`src/rtl/uart.sv`:
```
// Push-button UART transmitter: a btn1 rising edge sends "HELLO\r\n" on txd,
// with per-character baud select and optional even parity.
module uart #(
   parameter int BASE_DIV = 5208
) (
   input  logic clk,
   input  logic rst,
   input  logic btn1,
   input  logic sw4,
   input  logic sw5,
   input  logic sw8,
   output logic rts,
   output logic txd
);

   localparam int CW = $clog2(BASE_DIV + 1);
   localparam logic [CW-1:0] DIV = CW'(BASE_DIV);

   typedef enum logic [2:0] {S_IDLE, S_START, S_DATA, S_PARITY, S_STOP} state_t;

   state_t          r_state, w_state_next;
   logic            r_sync1, r_sync2, r_sync3;
   logic [CW-1:0]   r_baud, w_baud_next;
   logic [2:0]      r_bit, w_bit_next;
   logic [2:0]      r_char, w_char_next;
   logic [7:0]      r_data, w_data_next;
   logic            r_par_bit, w_par_bit_next;
   logic            r_par_en, w_par_en_next;
   logic [1:0]      r_sel, w_sel_next;
   logic            r_txd, w_txd_next;
   logic            r_rts, w_rts_next;

   logic            w_start;
   logic [CW-1:0]   w_period;
   logic            w_bit_done;
   logic            w_load;
   logic [2:0]      w_load_idx;
   logic [7:0]      w_load_byte;

   function automatic logic [7:0] msg_byte(input logic [2:0] idx);
      case (idx)
         3'd0:    msg_byte = 8'h48;
         3'd1:    msg_byte = 8'h45;
         3'd2:    msg_byte = 8'h4C;
         3'd3:    msg_byte = 8'h4C;
         3'd4:    msg_byte = 8'h4F;
         3'd5:    msg_byte = 8'h0D;
         default: msg_byte = 8'h0A;
      endcase
   endfunction

   assign w_start    = r_sync2 & ~r_sync3;
   assign w_period   = DIV >> r_sel;
   assign w_bit_done = (r_baud == w_period - CW'(1));

   always_comb begin
      w_state_next   = r_state;
      w_baud_next    = '0;
      w_bit_next     = r_bit;
      w_char_next    = r_char;
      w_data_next    = r_data;
      w_par_bit_next = r_par_bit;
      w_par_en_next  = r_par_en;
      w_sel_next     = r_sel;
      w_txd_next     = r_txd;
      w_rts_next     = r_rts;
      w_load         = 1'b0;
      w_load_idx     = 3'd0;
      w_load_byte    = 8'h00;

      if (r_state != S_IDLE && !w_bit_done)
         w_baud_next = r_baud + CW'(1);

      case (r_state)
         S_IDLE: begin
            if (w_start) begin
               w_load     = 1'b1;
               w_load_idx = 3'd0;
            end
         end
         S_START: begin
            if (w_bit_done) begin
               w_state_next = S_DATA;
               w_bit_next   = 3'd0;
               w_txd_next   = r_data[0];
            end
         end
         S_DATA: begin
            if (w_bit_done) begin
               if (r_bit == 3'd7) begin
                  w_state_next = r_par_en ? S_PARITY : S_STOP;
                  w_txd_next   = r_par_en ? r_par_bit : 1'b1;
               end else begin
                  // Shift so the next data bit always sits at r_data[0].
                  w_bit_next  = r_bit + 3'd1;
                  w_data_next = {1'b0, r_data[7:1]};
                  w_txd_next  = r_data[1];
               end
            end
         end
         S_PARITY: begin
            if (w_bit_done) begin
               w_state_next = S_STOP;
               w_txd_next   = 1'b1;
            end
         end
         S_STOP: begin
            if (w_bit_done) begin
               if (r_char == 3'd6) begin
                  w_state_next = S_IDLE;
                  w_char_next  = 3'd0;
                  w_txd_next   = 1'b1;
                  w_rts_next   = 1'b1;
               end else begin
                  w_load     = 1'b1;
                  w_load_idx = r_char + 3'd1;
               end
            end
         end
         default: begin
            w_state_next = S_IDLE;
            w_txd_next   = 1'b1;
            w_rts_next   = 1'b1;
         end
      endcase

      // Switches are sampled only here, so each character keeps its own settings.
      if (w_load) begin
         w_load_byte    = msg_byte(w_load_idx);
         w_state_next   = S_START;
         w_char_next    = w_load_idx;
         w_data_next    = w_load_byte;
         w_par_bit_next = ^w_load_byte;
         w_par_en_next  = sw8;
         w_sel_next     = {sw5, sw4};
         w_baud_next    = '0;
         w_txd_next     = 1'b0;
         w_rts_next     = 1'b0;
      end
   end

   always_ff @(posedge clk or posedge rst) begin
      if (rst) begin
         r_sync1   <= 1'b0;
         r_sync2   <= 1'b0;
         r_sync3   <= 1'b0;
         r_state   <= S_IDLE;
         r_baud    <= '0;
         r_bit     <= 3'd0;
         r_char    <= 3'd0;
         r_data    <= 8'h00;
         r_par_bit <= 1'b0;
         r_par_en  <= 1'b0;
         r_sel     <= 2'b00;
         r_txd     <= 1'b1;
         r_rts     <= 1'b1;
      end else begin
         r_sync1   <= btn1;
         r_sync2   <= r_sync1;
         r_sync3   <= r_sync2;
         r_state   <= w_state_next;
         r_baud    <= w_baud_next;
         r_bit     <= w_bit_next;
         r_char    <= w_char_next;
         r_data    <= w_data_next;
         r_par_bit <= w_par_bit_next;
         r_par_en  <= w_par_en_next;
         r_sel     <= w_sel_next;
         r_txd     <= w_txd_next;
         r_rts     <= w_rts_next;
      end
   end

   assign txd = r_txd;
   assign rts = r_rts;

endmodule

```
`config.mk`:
```
export PLATFORM = ihp-sg13g2
export DESIGN_NAME = uart
export DESIGN_NICKNAME = d
export VERILOG_FILES = /design/src/rtl/uart.sv
export SDC_FILE = /design/constraint.sdc
export NUM_CORES = 1
export LEC_CHECK = 0
export BUFFER_PORTS_ARGS = -buffer_cell sg13g2_buf_2
export CORE_MARGIN = 25
export CORE_UTILIZATION = 44
export CTS_CLUSTER_DIAMETER = 30
export CTS_CLUSTER_SIZE = 5
export DETAILED_ROUTE_END_ITERATION = 10
export PLACE_DENSITY = 0.69
export SLEW_MARGIN = 20
export SYNTH_ARGS = -nofsm -noshare
export SYNTH_HDL_FRONTEND = slang
export SYNTH_SLANG_ARGS = --single-unit
```
`constraint.sdc`:
```
create_clock -name clk -period 2.1 [get_ports clk]
set_input_delay 0.21 -clock clk [delete_from_list [all_inputs] [get_ports clk]]
set_output_delay 0.21 -clock clk [all_outputs]
set_load 0.02 [all_outputs]
```
# Word level (Yosys, flattened, before mapping)
# Cells that the tools add are included.
[classes] n_addsub=4 multipliers=0 div=0 order_cmp=0 n_eq_ne=24 n_shift=1 n_mux=41 n_bitwise=2 reduce_logical=19
[ops] operator="$mux W3" count=16
[ops] operator="$mux W8" count=5
[ops] operator="$pmux W7 S5" count=1
[ops] operator="$mux W13" count=2
[ops] operator="$ne A3 B3 Y1 const B" count=6
[ops] operator="$eq A3 B3 Y1 const B" count=5
[ops] operator="$pmux W3 S5" count=1
[ops] operator="$add A13 B1 Y13 const B" count=1
[ops] operator="$eq A13 B13 Y1" count=1
[ops] operator="$shr A13 B2 Y13 const A" count=1
[ops] operator="$sub A13 B1 Y13 const B" count=1
[ops] operator="$eq A3 B2 Y1 const B" count=4
[ops] operator="$mux W1" count=12
[ops] operator="$ne A2 B2 Y1 const B" count=5
[ops] operator="$reduce_bool A2 Y1" count=5
[ops] operator="$reduce_and A3 Y1" count=3
[ops] operator="$reduce_xor A8 Y1" count=1
[ops] operator="$reduce_and A7 Y1" count=1
[ops] operator="$add A3 B1 Y3 const B" count=2
[ops] operator="$eq A3 B1 Y1 const B" count=2
[ops] operator="$logic_not A3 Y1" count=2
[ops] operator="$pmux W3 S2" count=1
[ops] operator="$reduce_and A6 Y1" count=1
[ops] operator="$pmux W1 S5" count=1
[ops] operator="10 further kinds" count=11
[word_totals] ff_bits=39 latchBits=0 mem_bits_rw=0 rom_bits=0 in_bits=6 output_inout_bits=2 word_cells=104 n_memories=0

# Logic depth before layout (Yosys ltp)
# Gate-level depths: netlist of run 1.
[logic_depth] word_depth=10 ltp_mapped=9 depth_no_buf=7

# Worst setup path before layout of run 1
# Ideal clock, no wire load.
[synth_path] kind="reg-to-reg" start="reg r_baud[0]" end="reg r_txd (netlist: txd)" setup_ns=0.122 t_arrival_ns=1.137 required_ns=1.978 path_slack_ns=0.842 path_stages_with_launch=9 path_buffers=1 synth_period_minus_slack_ns=1.258 cell_sequence="dfrbpq_1 > nor2b_1 > a22oi_1 > nor3_1 > and3_2 > buf_8 > a21oi_1 > o21ai_1 > mux2_1"
[synth_via] elab_chain_len=5 word_cells_on_any_way=11 classes_between="eq/ne (7); mux (3); reduce/logical (1)"
[synth_lines] item="from (decl)" line_no="23" source="logic [CW-1:0] r_baud, w_baud_next;"
[synth_lines] item="from (signal assigned)" line_no="162" source="r_baud <= w_baud_next;"
[synth_lines] item="$eq A13 B13 Y1 *" line_no="54" source="assign w_bit_done = (r_baud == w_period - CW'(1));"
[synth_lines] item="$mux W1" line_no="108" source="if (w_bit_done) begin"
[synth_lines] item="$pmux W1 S2" line_no="74" source="case (r_state)"
[synth_lines] item="$ne A3 B3 Y1 (no line) or $ne A2 B2 Y1 (tied branches)"
[synth_lines] item="$reduce_and A6 Y1 (no line)"
[synth_lines] item="to (signal assigned)" line_no="169" source="r_txd <= w_txd_next;"
[synth_lines] item="to (decl)" line_no="30" source="logic r_txd, w_txd_next;"
# Every way passes the cells marked *; elsewhere a longest branch is shown, timed or not.
# A chain may end at the register's enable or synchronous reset.

# Worst setup path in the final report of run 1
[layout_path] start="reg r_sel[1]" end="reg r_state[0]"
[layout_via] elab_chain_len=7 word_cells_on_any_way=14 classes_between="add/sub (1); eq/ne (8); shift (1); mux (3); reduce/logical (1)"
[layout_lines] item="from (decl)" line_no="29" source="logic [1:0] r_sel, w_sel_next;"
[layout_lines] item="from (signal assigned)" line_no="168" source="r_sel <= w_sel_next;"
[layout_lines] item="$shr A13 B2 Y13 *" line_no="53" source="assign w_period = DIV >> r_sel;"
[layout_lines] item="$sub A13 B1 Y13 *" line_no="54"
[layout_lines] item="$eq A13 B13 Y1 *" line_no="54"
[layout_lines] item="$mux W1" line_no="108"
[layout_lines] item="$pmux W1 S2" line_no="74"
[layout_lines] item="$ne A3 B3 Y1 (no line) or $ne A2 B2 Y1 (tied branches)"
[layout_lines] item="$reduce_and A7 Y1 (no line)"
[layout_lines] item="to (signal assigned)" line_no="161" source="r_state <= w_state_next;"
[layout_lines] item="to (decl)" line_no="21" source="state_t r_state, w_state_next;"
# Marked as above.

==> metrics, run 1 <==
min-delay src=btn1; post-cts gate resize count=0; CTS tree=done; Crit. End Element=flip-flop; non-filler cells, final=249; Longest Clk Path Bufs=2; post-synthesis sequential area ratio=50.6%; Fmax=0.630 GHz; # IOs=8; Setup CP Type=reg -> reg; hold path depth=1; Via density=6.37; Yosys top cell by area=dfrbpq_1; status=finished, final reports clean; Synth Cell Area=3680 um2; Max Slew Vio Count=0; Startpoint Class=flip-flop; drt drc=0; largest family of logic cells by synthesized area=simple AND/OR/NAND/NOR gates; post-synthesis compound-gate area fraction=13.0%; Sink Count=38; dpl cells=238; Root Buffer Master=buf_4; multi-input logic area=1650 um2; clock latency on the worst-skew pair=0.22 ns; slew margin rel.=87.1%; vias in the first global route=1641; global placement routability congestion=0.468; min Tclk post-route=1.59 ns; Routed Antenna Nets=0; ANT cells=0; routed wire length per instance=22.0 um; clock slew at reported path FFs=0.04 ns; RR Startpoint=r_sel[1]$_DFFE_PP0P_; pins over their fanout limit=0; Peak VDD IR=2250 uV; RSZ-0062 raised after global routing=no; DP HPWL=4190 um; Post-Synthesis Cells=225; part of the cycle the worst path needs=75.6%; P&R area growth vs syn=5.43%; Simple-Gate Fraction of Synth Area=24.2%; XOR/XNOR share of the synthesized area=5.13%; commonest non-fill, non-tap cell in the layout=dfrbpq_1; Syn Area/Cell=16.3 um2; first-pass GRT wire length=9370 um; Initial Util=46.6%; ranking of synthesized cells by area=dfrbpq_1, nor2_1, o21ai_1, a21oi_1, nand2_1; Hold Buf Count CTS=0; via count=1586; htree depth=3; Final Hold Fails=0; final net count=255; share of post-route cells with drive strength above 1=8.84%; HP Class=in -> reg; Core Area=7890 um2; CP Max Fanout=8; Sequential Area=1860 um2; Ys Warns=1; worst flop-to-flop path endpoint=r_state[0]$_DFFE_PP0P_; initial antenna violation count=0; Data required, critical path=2.21 ns; Setup TNS=0 ns; mux share of post-synthesis cell area=2.52%; number of synthesized register bits=38; Die Y=141 um; skew final=0.00373 ns; Die ar.=20000 um2; Metal3 WL=2450 um; final setup vio count=0; pwr/cell area=404 nW/um2; iteration count of the initial detailed-routing pass=4; r2r setup slk=0.51 ns; worst reg2reg path depth=9; Total GRT Usage=4.24%; Tap Cells=0; fin worst setup slack=0.512 ns; largest net degree at the start of global routing=9; # rows=23; fin util=49.2%; Static Leakage=266 nW; fillers=462; WL final=5480 um; Netlist cell types=32; Arrival @ worst endpoint=1.70 ns; total gr overflow=0; Max-Cap Viols=0; DP Area=3740 um2; WHS Endpoint=r_sync1$_DFF_PP0_; port bufs=7; postcts setup bufs=0; Yosys top cell area share=50.6%; Finished Cell Area=3880 um2; total CTS buffers=9; Metal2 Routed Length=2870 um; Syn Nets=231; DRT iter0 DRCs=71; most frequent cells in the layout=dfrbpq_1, nor2_1, o21ai_1, nand2_1; actual slew at the worst max-slew pin=0.323 ns; Metal4 wire len=160 um; Die X-Extent=141 um; worst slack, placed=0.529 ns
worst max-delay path by stage:
stage | startpoint | endpoint | slack (ns) | cells past startpoint
after floorplan | r_baud[0]$_DFF_PP0_ | txd$_DFFE_PP1P_ | 0.84 | 8
after global placement | r_sel[1]$_DFFE_PP0P_ | r_par_en$_DFFE_PP0P_ | 0.55 | 8
after detailed placement | r_sel[1]$_DFFE_PP0P_ | r_state[0]$_DFFE_PP0P_ | 0.53 | 9
after CTS | r_sel[1]$_DFFE_PP0P_ | r_par_en$_DFFE_PP0P_ | 0.53 | 8
after global routing | r_baud[6]$_DFF_PP0_ | r_data[0]$_DFFE_PP0P_ | 0.32 | 8
final | r_sel[1]$_DFFE_PP0P_ | r_state[0]$_DFFE_PP0P_ | 0.51 | 9
kinds of logic after synthesis:
logic type,after synthesis
xor gates and xnor gates,13
buffers and inverters,19
AOI/OAI and AO/OA,49
and+or+nand+nor,101
muxes,5
DFF,38
cell usage after synthesis, drive strengths merged:
cell type and number:
a22oi 8, xnor2 7, nor2b 8, nand3b 4
nand2b 10, a221oi 1, dfrbpq 38, nor4 2
nand2 17, and3 1, a21oi 14, mux2 5
o21ai 22, and2 8, nand4 7, buf 7
or3 1, or2 5, and4 1, inv 12
xor2 6, nor3 1, nor2 29, a21o 4
nand3 7
state kept, by name, summed over array words and instances, names as in the netlist:
register and cells:
r_data 7, txd 1, r_par_en 1, r_par_bit 1
r_state 3, r_sync2 1, r_sel 2, r_baud 13
rts 1, r_sync3 1, r_char 3, r_bit 3
r_sync1 1
power by group:
group	internal, mW	switching (mW)
Sequential	1.05	0.0327
Clock	0.160	0.158
Combinational	0.0733	0.0938
layout make-up:
cell class	instances	share of cell area, %
clock inverters	2	0.281
clock buffers	9	3.37
multi-input cells	168	42.6
inverters	12	1.68
repair buffers	20	4.07
flip-flops and latches	38	48.0
routing by layer:
layer | vias to the layer above | GRT usage, % | share of wire, %
Metal1 | 846 | - | -
Metal2 | 716 | 10.2 | 52
Metal3 | 24 | 6.91 | 45
Metal4 | 0 | 0.233 | 2.9
Metal5 | - | 0 | 0
metrics by stage:
step / total power, mW / hold WS (ns)
global route: 1.64 / 0.0399
CTS: 1.58 / 0.0575
finish: 1.57 / 0.0738
global placement: 1.26 / 0.186
detailed placement: 1.26 / 0.187
floorplan: 1.22 / 0.184
worst max-delay path, cell delays in order, from the launching register on:
cell and delay [ns]:
dfrbpq_1 0.21, buf_1 0.14, nor2b_2 0.04, or3_1 0.14
a22oi_1 0.11, and3_2 0.20, buf_1 0.16, a21oi_1 0.10
o21ai_1 0.17, mux2_1 0.20
Note: power is estimated with default switching activity, not from simulation.
==> run 2: changes to the inputs <==
--- a/config.mk
+++ b/config.mk
@@ -11,7 +11,7 @@
 export CTS_CLUSTER_DIAMETER = 30
 export CTS_CLUSTER_SIZE = 5
 export DETAILED_ROUTE_END_ITERATION = 10
-export PLACE_DENSITY = 0.69
+export PLACE_DENSITY = 0.71
 export SLEW_MARGIN = 20
 export SYNTH_ARGS = -nofsm -noshare
 export SYNTH_HDL_FRONTEND = slang
==> constraint.sdc (replaced) <==
create_clock -name clk -period 1.4 [get_ports clk]
set_input_delay 0.14 -clock clk [delete_from_list [all_inputs] [get_ports clk]]
set_output_delay 0.14 -clock clk [all_outputs]
set_load 0.02 [all_outputs]
==> run 2 against run 1 <==
  * Core utilization grew 3.4 points
  * Die area is the same
  * First-iteration DRC count grew 100%
  * Global-route usage grew 0.18 points
  * Largest cell class unchanged
  * Clock skew is essentially flat
  * Non-clock buffer count grew 30
  * Sequential share of layout area shrank 2.9 points
==> metrics, run 2 (synthesis gave the netlist of run 1 again) <==
status=finished, final reports clean; clock share of power=19.8% (-0.5 points); min-delay src=sw4; Top reg by flops=r_baud; DRT iter0 DRCs=142 (+100%); CTS tree=done; Max-Cap Viols=0 (unchanged); share of post-route cells with drive strength above 1=13.6% (+4.8 points); Static Leakage=252 nW (-5.0%); global placement routability congestion=0.471 (+0.49%); clock latency on the worst-skew pair=0.23 ns (about the same); final setup vio count=0 (unchanged); ANT cells=0 (unchanged); Peak VDD IR=3010 uV (+34%); Worst Setup EP=txd$_DFFE_PP1P_; Setup CP Type=reg -> reg; DP Area=3870 um2 (+3.7%); HP Class=in -> reg; combinational share of power=11.7% (+1.0 points); switch share=18.2% (about the same); DP HPWL=4300 um (+2.6%); Die X-Extent=141 um (unchanged); Tap Cells=0 (unchanged); # rows=23 (unchanged); drt drc=0 (unchanged); Die Y=141 um (unchanged); WL final=5720 um (+4.4%); Initial Util=46.6% (unchanged); Setup TNS=0 ns (unchanged); CP Max Fanout=7 (-1); Fmax=0.728 GHz (+16%); Critical Path Source=r_baud[3]$_DFF_PP0_; Finished Cell Area=4150 um2 (+7.0%); vias in the first global route=1715 (+4.5%); Longest Clk Path Bufs=2 (unchanged); clock slew at reported path FFs=0.04 ns (about the same); part of the cycle the worst path needs=98.1% (+22 points); initial antenna violation count=0 (unchanged); commonest non-fill, non-tap cell in the layout=buf_1; Sink Count=38 (unchanged); Arrival @ worst endpoint=1.48 ns (-0.22 ns); Routed Antenna Nets=0 (unchanged); Startpoint Class=flip-flop; Overall Power=2.38 mW (+52%); Sequential Power Share=68.5% (-0.5 points); r2r setup slk=0.03 ns (-0.49 ns); Metal3 WL=2330 um (-4.9%); Final Hold Fails=0 (unchanged); total gr overflow=0 (unchanged); slew margin rel.=91.8% (+4.6 points); RR Startpoint=r_baud[3]$_DFF_PP0_; worst flop-to-flop path endpoint=txd$_DFFE_PP1P_; first-pass GRT wire length=9820 um (+4.8%); Via density=6.10 (-4.2%); P&R area growth vs syn=12.8%; iteration count of the initial detailed-routing pass=4 (unchanged); Root Buffer Master=buf_4; final net count=285 (+12%); biggest regs=r_baud: 13 flops, r_data: 7 flops; htree depth=3 (unchanged); pwr/cell area=573 nW/um2 (+42%); min Tclk post-route=1.37 ns (-0.215 ns); pins over their fanout limit=0 (unchanged); via count=1702 (+7.3%); Metal4 wire len=261 um (+63%); max reg flops=13 (unchanged); RSZ-0062 raised after global routing=yes; Crit. End Element=flip-flop; Total GRT Usage=4.41% (+0.18 points); P_int=1.95 mW (+52%); total CTS buffers=9 (unchanged); worst reg2reg path depth=8 (-1); Core Area=7890 um2 (unchanged); largest net degree at the start of global routing=9 (unchanged); Max Slew Vio Count=0 (unchanged); skew final=0.00423 ns (+0.000500 ns); routed wire length per instance=20.5 um (-6.9%); Die ar.=20000 um2 (unchanged); most frequent cells in the layout=buf_1, dfrbpq_1, nor2_1, o21ai_1, nand2_1; port bufs=7 (unchanged); # IOs=8 (unchanged); actual slew at the worst max-slew pin=0.207 ns (-0.117 ns); Psw=432 uW (+52%); Data required, critical path=1.51 ns (-0.70 ns); Metal2 Routed Length=3130 um (+8.8%)
## run 2: per-stage QoR
| stage | hold WS (ns) | instances | util [%] | setup slack [ns] |
|---|---|---|---|---|
| 6_report | 0.0873 | 279 | 52.6 | 0.0267 |
| 3_3_place_gp | 0.186 | 256 | 49.1 | 0.0228 |
| 2_1_floorplan | 0.172 | 225 | - | 0.142 |
| 4_1_cts | 0.0786 | 269 | 51.3 | 0.00256 |
| 3_5_place_dp | 0.188 | 256 | 49.1 | -0.0314 |
| 5_1_grt | 0.0604 | 279 | 52.6 | -0.0714 |
## run 2: routing by layer
| metal | vias to the layer above | GRT usage, % | share of wire, % |
|---|---|---|---|
| Metal3 | 61 | 6.80 | 41 |
| Metal4 | 2 | 0.117 | 4.6 |
| Metal1 | 911 | - | - |
| Metal2 | 728 | 11.3 | 55 |
| Metal5 | - | 0 | 0.087 |
## run 2: final cells by class
class / count / area [um2]
clock buffers: 9 / 131
multi-input cells: 168 / 1670
clock inverters: 2 / 10.9
flip-flops and latches: 38 / 1870
repair buffers: 50 / 403
inverters: 12 / 65.3
fillers: 442 / 3740
## run 2: what timing repair did
item | in CTS | in global routing
setup endpoints to repair | 9 | 27
setup buffers | 1 | 10
hold buffers | 1 | 0
gates resized for setup | 2 | 10
pin swaps | 4 | 9
endpoints found under the hold margin | 1 | 0
## run 2: how the worst min path moves through the flow
stage	to	cells after the start
after global routing	r_sel[0]$_DFFE_PP0P_	3
after CTS	r_sel[0]$_DFFE_PP0P_	3
after detailed placement	r_sync2$_DFF_PP0_	0
after global placement	r_sync2$_DFF_PP0_	0
after floorplan	r_sync1$_DFF_PP0_	0
final	r_sel[0]$_DFFE_PP0P_	3
## run 2: power groups by stage
stage          Sequential [mW]  Clock [mW]  Combinational [mW]
2_1_floorplan             1.63           0               0.210
6_report                  1.63       0.472               0.278
3_5_place_dp              1.64           0               0.263
3_3_place_gp              1.64           0               0.259
5_1_grt                   1.64       0.537               0.315
4_1_cts                   1.62       0.488               0.269
## run 2: critical path, cell delays in order (launching register included)
cell and delay [ns]:
dfrbpq_2 0.20, nor2b_1 0.10, nand4_1 0.14, a22oi_1 0.14, and3_2 0.21, buf_1 0.10
a21oi_2 0.06, o21ai_1 0.13, mux2_1 0.18
